**src/rtl/latch_input_debouncer.sv**
```systemverilog
// Two-channel switch conditioner feeding the D latch d/en inputs: sync + FSM debounce per channel.
// Latency: a new raw level appears on d/en (and en_rise/en_fall) STABLE_CYCLES+2 clocks after it settles.
// Backpressure: none; free-running, outputs are registered levels and one-cycle pulses.
module latch_input_debouncer #(
  parameter int STABLE_CYCLES = 4,
  parameter int CNT_W         = $clog2(STABLE_CYCLES + 1)
) (
  input  logic clk,
  input  logic rst,
  input  logic sw_d_raw,
  input  logic sw_en_raw,
  output logic d,
  output logic en,
  output logic en_rise,
  output logic en_fall
);

  localparam logic [CNT_W-1:0] L_LIMIT = CNT_W'(STABLE_CYCLES);
  localparam logic [CNT_W-1:0] L_ONE   = CNT_W'(1);

  // Bit 1 of the encoding is the filtered level, so the output comes
  // straight from a state flop and cannot glitch.
  typedef enum logic [1:0] {
    STABLE_LO = 2'b00,
    WAIT_HI   = 2'b01,
    STABLE_HI = 2'b11,
    WAIT_LO   = 2'b10
  } state_t;

  // Channel 0 is d, channel 1 is en.
  logic [1:0] w_raw;
  logic [1:0] w_lvl;
  logic       w_en_nxt;
  logic       r_en_rise;
  logic       r_en_fall;

  assign w_raw = {sw_en_raw, sw_d_raw};

  for (genvar g = 0; g < 2; g++) begin : g_ch
    logic             r_s1;
    logic             r_s2;
    state_t           r_state;
    state_t           w_state_nxt;
    logic [CNT_W-1:0] r_cnt;
    logic [CNT_W-1:0] w_cnt_nxt;

    // Two-flop synchronizer for the asynchronous raw switch.
    always_ff @(posedge clk or posedge rst) begin
      if (rst) begin
        r_s1 <= 1'b0;
        r_s2 <= 1'b0;
      end else begin
        r_s1 <= w_raw[g];
        r_s2 <= r_s1;
      end
    end

    // Debounce state and stability counter registers.
    always_ff @(posedge clk or posedge rst) begin
      if (rst) begin
        r_state <= STABLE_LO;
        r_cnt   <= '0;
      end else begin
        r_state <= w_state_nxt;
        r_cnt   <= w_cnt_nxt;
      end
    end

    // Next state: a level is accepted after STABLE_CYCLES+1 consecutive
    // synchronized samples; any opposite sample during WAIT falls back.
    always_comb begin
      w_state_nxt = r_state;
      w_cnt_nxt   = r_cnt;
      unique case (r_state)
        STABLE_LO: begin
          if (r_s2) begin
            w_state_nxt = WAIT_HI;
            w_cnt_nxt   = L_ONE;
          end else begin
            w_cnt_nxt   = '0;
          end
        end
        WAIT_HI: begin
          if (!r_s2) begin
            w_state_nxt = STABLE_LO;
            w_cnt_nxt   = '0;
          end else if (r_cnt == L_LIMIT) begin
            w_state_nxt = STABLE_HI;
            w_cnt_nxt   = '0;
          end else begin
            w_cnt_nxt   = r_cnt + L_ONE;
          end
        end
        STABLE_HI: begin
          if (!r_s2) begin
            w_state_nxt = WAIT_LO;
            w_cnt_nxt   = L_ONE;
          end else begin
            w_cnt_nxt   = '0;
          end
        end
        WAIT_LO: begin
          if (r_s2) begin
            w_state_nxt = STABLE_HI;
            w_cnt_nxt   = '0;
          end else if (r_cnt == L_LIMIT) begin
            w_state_nxt = STABLE_LO;
            w_cnt_nxt   = '0;
          end else begin
            w_cnt_nxt   = r_cnt + L_ONE;
          end
        end
        default: begin
          w_state_nxt = STABLE_LO;
          w_cnt_nxt   = '0;
        end
      endcase
    end

    assign w_lvl[g] = r_state[1];

    // Only the en channel needs its upcoming level for edge pulses.
    if (g == 1) begin : g_en_nxt
      assign w_en_nxt = w_state_nxt[1];
    end
  end

  // Edge pulses register alongside the en level so they line up with it.
  always_ff @(posedge clk or posedge rst) begin
    if (rst) begin
      r_en_rise <= 1'b0;
      r_en_fall <= 1'b0;
    end else begin
      r_en_rise <= w_en_nxt & ~w_lvl[1];
      r_en_fall <= ~w_en_nxt & w_lvl[1];
    end
  end

  assign d       = w_lvl[0];
  assign en      = w_lvl[1];
  assign en_rise = r_en_rise;
  assign en_fall = r_en_fall;

endmodule

```
**config.mk**
```make
export PLATFORM = ihp-sg13g2
export DESIGN_NAME = latch_input_debouncer
export DESIGN_NICKNAME = d
export VERILOG_FILES = /design/src/rtl/latch_input_debouncer.sv
export SDC_FILE = /design/constraint.sdc
export NUM_CORES = 1
export LEC_CHECK = 0
export BUFFER_PORTS_ARGS = -buffer_cell sg13g2_buf_2
export CORE_AREA = 17 17 80 83
export CTS_CLUSTER_DIAMETER = 150
export DETAILED_ROUTE_END_ITERATION = 10
export DIE_AREA = 0 0 97 100
export PLACE_DENSITY_LB_ADDON = 0.1
export SLEW_MARGIN = 30
export SYNTH_ARGS = -nofsm -noshare
export SYNTH_HDL_FRONTEND = slang
export SYNTH_SLANG_ARGS = --single-unit
```
**constraint.sdc**
```tcl
create_clock -name clk -period 0.9 [get_ports clk]
set_input_delay 0.135 -clock clk [delete_from_list [all_inputs] [get_ports clk]]
set_output_delay 0.135 -clock clk [all_outputs]
set_load 0.01 [all_outputs]
```
==> results.json, run 1 <==
{
  "critPathLaunchType": "flip-flop",
  "fp.dieH_um": 100,
  "drv_fanout": 0,
  "required_ns": 0.96,
  "cts.sink_count": 16,
  "critPathCaptureType": "flip-flop",
  "design.die.area_um2": 9700,
  "slowest_delay_ns": 0.21,
  "antenna_cells": 0,
  "drc": 0,
  "utilization_pct": 35.7,
  "grt_max_degree": 8,
  "num_vias": 430,
  "pre_cts_slack_ns": 0.170,
  "p_clk_share_pct": 19.2,
  "worstMarginPinSlew_ns": 0.209,
  "synth_nets": 66,
  "cts_resized": 0,
  "clk_latency_ns": 0.18,
  "grt_util_all_layers_pct": 2.52,
  "cp_max_fo": 4,
  "coreArea_um2": 3770,
  "synth_top_area_share_pct": 64.3,
  "switching_share_pct": 14.6,
  "clock-skew-final_ns": 0.00391,
  "worstSetupPathType": "flip-flop to flip-flop",
  "internal_power_mw": 1.13,
  "p_per_area_nw_per_um2": 980,
  "grt_pass1_wl_um": 2380,
  "dominantRegCellSynth": "dfrbpq_1",
  "taps": 0,
  "place.gp.congestion": 0.471,
  "pwr-share-seq_pct": 75.9,
  "cts_setup_buffers": 0,
  "finalWirelength_um": 1490,
  "status": "finished, final reports clean",
  "min_path_type": "primary input to flip-flop",
  "hold_viol": 0,
  "worst_slack_ns": 0.131,
  "power_leakage_nw": 157,
  "postSynthAreaPerCell_um2": 19.7,
  "synth_top_area_cell": "dfrbpq_1",
  "clkTransAtPathRegs_ns": 0.05,
  "drt_pass1_iterations": 3,
  "cts_made_buffers": 5,
  "finalCritPeriodShare_pct": 85.4,
  "postCtsHoldBufs": 0,
  "yosys-top-cells-count": "dfrbpq_1 (16), nor2_1 (7), a21oi_1 (6), o21ai_1 (6), nand2b_1 (5)",
  "yosysUniqueCellTypes": 18,
  "p_comb_share_pct": 4.9,
  "setup_viol": 0,
  "cpMaxStageDelayCell": "dfrbpq_1",
  "irDropWorstVdd_v": 0.00409,
  "cp.arrival_ns": 0.83,
  "maxSlewViolCount": 0,
  "ioPinCount": 8,
  "nets": 80,
  "tns_ns": 0,
  "cts_tree": "built",
  "fin_crit_ns": 0.769,
  "synthCells": 62,
  "fin_cells": 74,
  "chipWidth_um": 97,
  "portBuffers": 7,
  "fmax_ghz": 1.30,
  "rsz0062_at_grt": "false",
  "grt_pass1_vias": 419,
  "drt-initial-drc-count": 19,
  "post-synth-top-count-cell": "dfrbpq_1",
  "slew_headroom_pct": 91.7,
  "antenna_found_initial": 0,
  "areaGrowthSynthToFinish_pct": 10.4,
  "synth_area_leaders": "dfrbpq_1 (64%), a21oi_1 (4.5%), o21ai_1 (4.5%)",
  "ys_warn_count": 1,
  "ant_nets": 0,
  "htree_levels": 2,
  "root_buffer": "buf_2",
  "row_count": 16,
  "avgViaCountPerCell": 5.81,
  "synth.cell_area_um2": 1220,
  "ys_ff_latch": 16,
  "dpl.hpwl_um": 1070,
  "power.switching_mw": 0.192,
  "grt_remaining_overflow": 0,
  "initial_core_util_pct": 32.3,
  "synth-seq-area-share_pct": 64.3,
  "clk_path_buf_depth": 2,
  "placedCellCount": 69,
  "worstPathCellList": "nand2b_2 > or2_1 > o21ai_1 > a21oi_1",
  "drive_above_1_share_pct": 21.6,
  "maxCapViolCount": 0,
  "wl_per_cell_um": 20.1,
  "total_power_mw": 1.32
}
==> kinds of logic after synthesis <==
| group | Yosys count | share of synthesized area, % |
|---|---|---|
| AOI/OAI and AO/OA | 14 | 10.7 |
| xor gates and xnor gates | 3 | 3.57 |
| buffers and inverters | 5 | 2.53 |
| DFF | 16 | 64.3 |
| muxes | 1 | 1.49 |
| and+or+nand+nor | 23 | 17.4 |
==> registers in the layout, indices dropped and copies added (netlist names) <==
signal / cells
en_fall: 1
g_ch.r_cnt: 6
g_ch.r_s1: 2
g_ch.r_s2: 2
g_ch.r_state: 4
en_rise: 1
==> critical path, delay by kind of cell, from the launching register on <==
family          cells  cell delay, ns
simple gates        2            0.27
flops               1            0.21
compound gates      2            0.17
==> path summary, 6_finish.rpt <==
kind	startpoint	end	slack (ns)	cells after the start
setup / recovery	g_ch[1].r_cnt[1]$_DFF_PP0_	g_ch[1].r_state[1]$_DFF_PP0_	0.13	4
max in group asynchronous	rst	en_rise$_DFF_PP0_	0.41	3
setup reg to reg	g_ch[1].r_cnt[1]$_DFF_PP0_	g_ch[1].r_state[1]$_DFF_PP0_	0.13	4
hold / removal	sw_en_raw	g_ch[1].r_s1$_DFF_PP0_	0.04	1
min in group asynchronous	rst	g_ch[1].r_state[1]$_DFF_PP0_	0.33	2
hold reg to reg	g_ch[1].r_s1$_DFF_PP0_	g_ch[1].r_s2$_DFF_PP0_	0.19	0
==> layer usage <==
layer	share of wire, %	GRT usage (%)	up-vias	routed length [um]
Metal1	-	-	244	-
Metal2	50	6.29	186	739
Metal3	50	4.10	0	750
Metal4	0	0	0	0
Metal5	0	0	-	0
==> per-stage QoR <==
step,instance area (um2),hold WS (ns)
floorplan,1220,0.167
global placement,1300,0.185
finish,1350,0.0378
global route,1350,0.0166
CTS,1350,0.0337
detailed placement,1300,0.184
==> cells in the final DEF (no fill, tap or decap) <==
cell type,n
and3_1,1
buf_2,13
inv_1,3
nor2b_1,3
and2_1,1
nand3b_1,1
nor2_1,7
nor2b_2,1
dfrbpq_1,16
nand2b_2,1
mux2_1,1
xnor2_1,3
a21oi_1,6
nor3_1,2
o21ai_1,6
or2_1,1
nand2b_1,5
buf_8,1
a22oi_1,2
==> cell type report <==
type	instances	area [um2]
Fill cell	244	2430
Sequential cell	16	784
Inverter	3	16.3
Multi-Input combinational cell	41	405
Timing Repair Buffer	9	96.2
Clock buffer	5	45.4
==> power by group through the flow <==
stage,clock (mW),combinational (mW),sequential (mW)
floorplan,0,0.0476,1.01
global placement,0,0.0663,1.01
detailed placement,0,0.0643,1.01
CTS,0.262,0.0651,1.00
global route,0.284,0.0713,1.00
finish,0.254,0.0644,1.00
No activity file was read; power rests on OpenSTA's default activity.
==> inputs of run 2 (changes only) <==
==> constraint.sdc (replaced) <==
create_clock -name clk -period 0.9 [get_ports clk]
set_input_delay 0 -clock clk [delete_from_list [all_inputs] [get_ports clk]]
set_output_delay 0 -clock clk [all_outputs]
set_load 0.01 [all_outputs]
==> run 2 against run 1 <==
Against the previous run: global-route usage rose by 0.20 points; register-to-register slack improved by 0.02 ns; via count rose by 2.6%; largest cell class unchanged; highest routed layer unchanged.
==> results.json, run 2 (synthesis gave the netlist of run 1 again) <==
{
  "portBuffers": 7,
  "postCtsHoldBufs": 2,
  "top_register": "g_ch.r_cnt",
  "fin_crit_ns": 0.749,
  "reg_top3": "g_ch.r_cnt (6), g_ch.r_state (4)",
  "largest_reg_flops": 6,
  "worstMarginPinSlew_ns": 0.147,
  "setup_viol": 0,
  "final_common_cell": "dfrbpq_1",
  "clk_latency_ns": 0.18,
  "drive_above_1_share_pct": 19.7,
  "cp.arrival_ns": 0.80,
  "r2r-start": "g_ch[1].r_cnt[1]$_DFF_PP0_",
  "finalWirelength_um": 1500,
  "wl_per_cell_um": 19.7,
  "worst_slack_ns": 0.151,
  "fp.dieH_um": 100,
  "clkTransAtPathRegs_ns": 0.06,
  "drt-initial-drc-count": 10,
  "metal3_usage_pct": 4.67,
  "crit_start": "g_ch[1].r_cnt[1]$_DFF_PP0_",
  "multiInputGateArea_um2": 405,
  "top_usage_layer": "Metal2",
  "min_path_type": "primary input to async pin",
  "grt_use_metal2_pct": 6.45,
  "cts.sink_count": 16,
  "required_ns": 0.95,
  "critPathCaptureType": "flip-flop",
  "grt_max_degree": 8,
  "grt_pass1_wl_um": 2610,
  "fin_cells": 76,
  "maxSlewViolCount": 0,
  "nets": 82,
  "drt_pass1_iterations": 4,
  "maxCapViolCount": 0,
  "antenna_found_initial": 0,
  "reg2reg_to": "g_ch[1].r_state[1]$_DFF_PP0_",
  "grtUsagemetal4_pct": 0,
  "dpl.hpwl_um": 1120,
  "cts_tree": "built",
  "cts_resized": 0,
  "grt_util_all_layers_pct": 2.72,
  "worstSetupPathType": "flip-flop to flip-flop",
  "ioPinCount": 8,
  "power_leakage_nw": 157,
  "tns_ns": 0,
  "drc": 0,
  "utilization_pct": 36.1,
  "status": "finished, final reports clean",
  "cts_made_buffers": 5,
  "critPathLaunchType": "flip-flop",
  "fill_cells": 237,
  "cp_max_fo": 4,
  "r2r_setup_slack_ns": 0.15,
  "fmax_ghz": 1.33,
  "final_cell_mix": "dfrbpq_1 (16), buf_2 (13), nor2_1 (7)",
  "seqCellArea_um2": 784,
  "p_per_area_nw_per_um2": 969,
  "pre_cts_slack_ns": 0.169,
  "coreArea_um2": 3770,
  "rsz0062_at_grt": "false",
  "root_buffer": "buf_2",
  "avgViaCountPerCell": 5.80,
  "slew_headroom_pct": 94.1,
  "row_count": 16,
  "irDropWorstVdd_v": 0.00354,
  "initial_core_util_pct": 32.3,
  "chipWidth_um": 97,
  "taps": 0,
  "hold_viol": 0,
  "r2r.worst_path.cells": 4,
  "design.die.area_um2": 9700,
  "ant_nets": 0,
  "htree_levels": 2,
  "antenna_cells": 0,
  "placedCellCount": 69,
  "areaGrowthSynthToFinish_pct": 11.8,
  "grt_remaining_overflow": 0,
  "clk_path_buf_depth": 2,
  "finalCritPeriodShare_pct": 83.2,
  "num_vias": 441,
  "grt_pass1_vias": 467,
  "place.gp.congestion": 0.468,
  "cts_setup_buffers": 0,
  "drv_fanout": 0,
  "clock-skew-final_ns": 0.00790
}
[run 2: critical path, stage by stage (launching register included)]
cell      delay [ns]
dfrbpq_1        0.20
nand2b_2        0.14
or2_1           0.13
o21ai_1         0.09
a21oi_1         0.08
[run 2: power breakdown]
group          internal (mW)  switching, mW
clock                  0.110          0.144
sequential             0.981         0.0190
combinational         0.0368         0.0297
total                   1.13          0.193
[run 2: how the worst max path moves through the flow]
| stage | endpoint | slack [ns] | cells after the start |
|---|---|---|---|
| after floorplan | g_ch[1].r_state[1]$_DFF_PP0_ | 0.22 | 4 |
| after global placement | g_ch[1].r_state[1]$_DFF_PP0_ | 0.16 | 4 |
| after detailed placement | g_ch[1].r_state[1]$_DFF_PP0_ | 0.17 | 4 |
| after CTS | g_ch[1].r_state[1]$_DFF_PP0_ | 0.16 | 4 |
| after global routing | g_ch[1].r_cnt[2]$_DFF_PP0_ | 0.10 | 3 |
| final | g_ch[1].r_state[1]$_DFF_PP0_ | 0.15 | 4 |
[run 2: per-layer routing]
layer	part of all wire, %	wire, um
Metal2	51	758
Metal3	49	738
Metal4	0	0
Metal5	0	0
[run 2: area by class of cell]
type                       instances  area share, %
inverter                           3           1.20
multi-input combinational         41           29.7
clock buffer                       5           3.33
timing repair buffer              11           8.26
sequential                        16           57.5
[run 2: stage by stage]
stage          power [mW]  instance area (um2)  hold slack (ns)
6_report             1.32                 1360            0.130
4_1_cts              1.33                 1360            0.145
3_5_place_dp         1.07                 1280           0.0914
3_3_place_gp         1.08                 1280           0.0921
5_1_grt              1.37                 1360            0.130
2_1_floorplan        1.06                 1220           0.0322
==> inputs of run 3 (changes only) <==
--- a/config.mk
+++ b/config.mk
@@ -5,6 +5,7 @@
 export SDC_FILE = /design/constraint.sdc
 export NUM_CORES = 1
 export LEC_CHECK = 0
+export ABC_AREA = 1
 export BUFFER_PORTS_ARGS = -buffer_cell sg13g2_buf_2
 export CORE_AREA = 17 17 80 83
 export CTS_CLUSTER_DIAMETER = 150
==> constraint.sdc (replaced) <==
create_clock -name clk -period 0.8 [get_ports clk]
set_input_delay 0 -clock clk [delete_from_list [all_inputs] [get_ports clk]]
set_output_delay 0 -clock clk [all_outputs]
set_load 0.01 [all_outputs]
==> run 3 against run 2 <==
Against the previous run: combinational power grew 68%; synthesized area grew 3.7%; sequential share of layout area shrank 2.4 points; clock skew shrank 0.0017 ns; total power grew 19%; maximum frequency grew 4.8%; register-to-register slack lost 0.07 ns; wire length grew 4.8%; largest power group unchanged; clock power grew 16%; critical path depth grew 1; cell count grew 14%; cell area grew 4.4%; critical path type unchanged.
==> results.json, run 3 <==
{
  "avgViaCountPerCell": 5.40,
  "num_vias": 470,
  "p_comb_share_pct": 7.2,
  "critPathCaptureType": "flip-flop",
  "yosys-top-cells-count": "nand2_1 (17), dfrbpq_1 (16), inv_1 (9)",
  "synth-compound-area-share_pct": 5.74,
  "cts_resized": 0,
  "internal_power_mw": 1.31,
  "finalWirelength_um": 1570,
  "cp_max_fo": 6,
  "drive_above_1_share_pct": 24.1,
  "top_register": "g_ch.r_cnt",
  "required_ns": 0.86,
  "finalCritPeriodShare_pct": 89.4,
  "setup_viol": 0,
  "final_common_cell": "nand2_1",
  "irDropWorstVdd_v": 0.00600,
  "tns_ns": 0,
  "synth_top_area_share_pct": 62.0,
  "synthCells": 73,
  "cp.arrival_ns": 0.78,
  "status": "finished, final reports clean",
  "p_per_area_nw_per_um2": 1100,
  "root_buffer": "buf_2",
  "clkTransAtPathRegs_ns": 0.05,
  "wl_per_cell_um": 18.0,
  "p_clk_share_pct": 18.7,
  "worstMarginPinSlew_ns": 0.194,
  "maxSlewViolCount": 0,
  "dpl.hpwl_um": 1150,
  "cts_made_buffers": 5,
  "htree_levels": 2,
  "rsz0062_at_grt": "false",
  "synth_comb_area_leader": "simple AND/OR/NAND/NOR gates",
  "synth_nets": 77,
  "ys_ff_latch": 16,
  "synth_xor_xnor_area_share_pct": 3.44,
  "seqCellArea_um2": 784,
  "grt_remaining_overflow": 0,
  "fill_cells": 240,
  "min_path_type": "primary input to async pin",
  "portBuffers": 7,
  "initial_core_util_pct": 33.5,
  "placedCellCount": 80,
  "reg_top3": "g_ch.r_cnt (6), g_ch.r_state (4)",
  "areaGrowthSynthToFinish_pct": 12.5,
  "synth.cell_area_um2": 1260,
  "ioPinCount": 8,
  "maxCapViolCount": 0,
  "antenna_cells": 0,
  "post-synth-top-count-cell": "nand2_1",
  "grt_pass1_wl_um": 2680,
  "yosysUniqueCellTypes": 17,
  "antenna_found_initial": 0,
  "synth_area_leaders": "dfrbpq_1 (62%), nand2_1 (9.8%), a21oi_1 (5.0%)",
  "final_cell_mix": "nand2_1 (17), dfrbpq_1 (16), buf_2 (12)",
  "fin_crit_ns": 0.715,
  "coreArea_um2": 3770,
  "synthMuxAreaShare_pct": 0,
  "cts_setup_buffers": 0,
  "drc": 0,
  "switching_share_pct": 16.6,
  "drv_fanout": 0,
  "dominantRegCellSynth": "dfrbpq_1",
  "multiInputGateArea_um2": 396,
  "design.die.area_um2": 9700,
  "ant_nets": 0,
  "synthSimpleGateAreaFrac_pct": 22.1,
  "chipWidth_um": 97,
  "grt_util_all_layers_pct": 2.82,
  "fin_cells": 87,
  "clk_latency_ns": 0.18,
  "grt_max_degree": 9,
  "cts_tree": "built",
  "hold_viol": 0,
  "critPathLaunchType": "flip-flop",
  "nets": 93,
  "ys_warn_count": 1,
  "r2r_setup_slack_ns": 0.09,
  "clk_path_buf_depth": 2,
  "synth_top_area_cell": "dfrbpq_1",
  "largest_reg_flops": 6,
  "taps": 0,
  "place.gp.congestion": 0.472,
  "worstSetupPathType": "flip-flop to flip-flop",
  "drt-initial-drc-count": 16,
  "clock-skew-final_ns": 0.00617,
  "drt_pass1_iterations": 2,
  "slew_headroom_pct": 92.3,
  "cts.sink_count": 16,
  "power.switching_mw": 0.261,
  "grt_pass1_vias": 465,
  "hold_slack_ns": 0.176,
  "power_leakage_nw": 153,
  "row_count": 16,
  "postCtsHoldBufs": 2,
  "fmax_ghz": 1.40,
  "fp.dieH_um": 100,
  "postSynthAreaPerCell_um2": 17.3,
  "pwr-share-seq_pct": 74.1,
  "synth-seq-area-share_pct": 62.0
}
run 3: cell types whose count changed after synthesis, sizes merged, moves of 2 or more:
cell,before,now
nor2b,4,2
nor2,7,4
o21ai,6,1
nand3,0,3
a22oi,2,0
nand2b,6,2
nand2,0,17
nor3,2,4
inv,3,12
run 3: final timing paths:
kind | cells past startpoint | end | start
hold / removal | 2 | g_ch[1].r_state[1]$_DFF_PP0_ | rst
setup / recovery | 5 | g_ch[1].r_cnt[2]$_DFF_PP0_ | g_ch[1].r_state[1]$_DFF_PP0_
min in group clk | 0 | g_ch[1].r_s2$_DFF_PP0_ | g_ch[1].r_s1$_DFF_PP0_
max in group asynchronous | 3 | g_ch[0].r_s1$_DFF_PP0_ | rst
setup reg to reg | 5 | g_ch[1].r_cnt[2]$_DFF_PP0_ | g_ch[1].r_state[1]$_DFF_PP0_
hold reg to reg | 0 | g_ch[1].r_s2$_DFF_PP0_ | g_ch[1].r_s1$_DFF_PP0_
run 3: power groups by stage:
stage	logic [mW]	clock network (mW)	registers, mW
global placement	0.108	0	1.18
global route	0.128	0.340	1.17
detailed placement	0.108	0	1.18
finish	0.112	0.294	1.16
CTS	0.114	0.303	1.16
floorplan	0.0712	0	1.17
run 3: area by class of cell:
class / count / share of cell area, %
flip-flops and latches: 16 / 55.1
multi-input cells: 43 / 27.8
repair buffers: 11 / 8.93
inverters: 12 / 4.97
clock buffers: 5 / 3.19
run 3: metrics by stage:
step | setup slack [ns] | utilization [%] | area (um2) | power, mW
6_report | 0.0851 | 37.7 | 1420 | 1.57
5_1_grt | 0.0240 | 37.7 | 1420 | 1.63
4_1_cts | 0.0934 | 37.7 | 1420 | 1.58
3_5_place_dp | 0.116 | 35.6 | 1340 | 1.29
3_3_place_gp | 0.128 | 35.6 | 1340 | 1.28
2_1_floorplan | 0.148 | - | 1260 | 1.25
run 3: cells by family after synthesis:
kind of cell,after synthesis
AND/OR/NAND/NOR,32
flip-flops,16
AO/OA/AOI/OAI,8
buffers and inverters,14
XOR/XNOR,3
run 3: critical path, cell delays in order, from the launching register on:
cell and delay, ns:
dfrbpq_1 0.23, inv_2 0.04, nand3_1 0.13, nand2_1 0.10, nand2b_2 0.06, nor2b_2 0.04
run 3: routing by layer:
| layer | track usage (%) | wire length (um) | vias to the layer above | share of wire (%) |
|---|---|---|---|---|
| Metal5 | 0 | 0 | - | 0 |
| Metal4 | 0 | 0 | 0 | 0 |
| Metal3 | 4.63 | 743 | 0 | 47 |
| Metal2 | 6.98 | 824 | 201 | 53 |
| Metal1 | - | - | 269 | - |
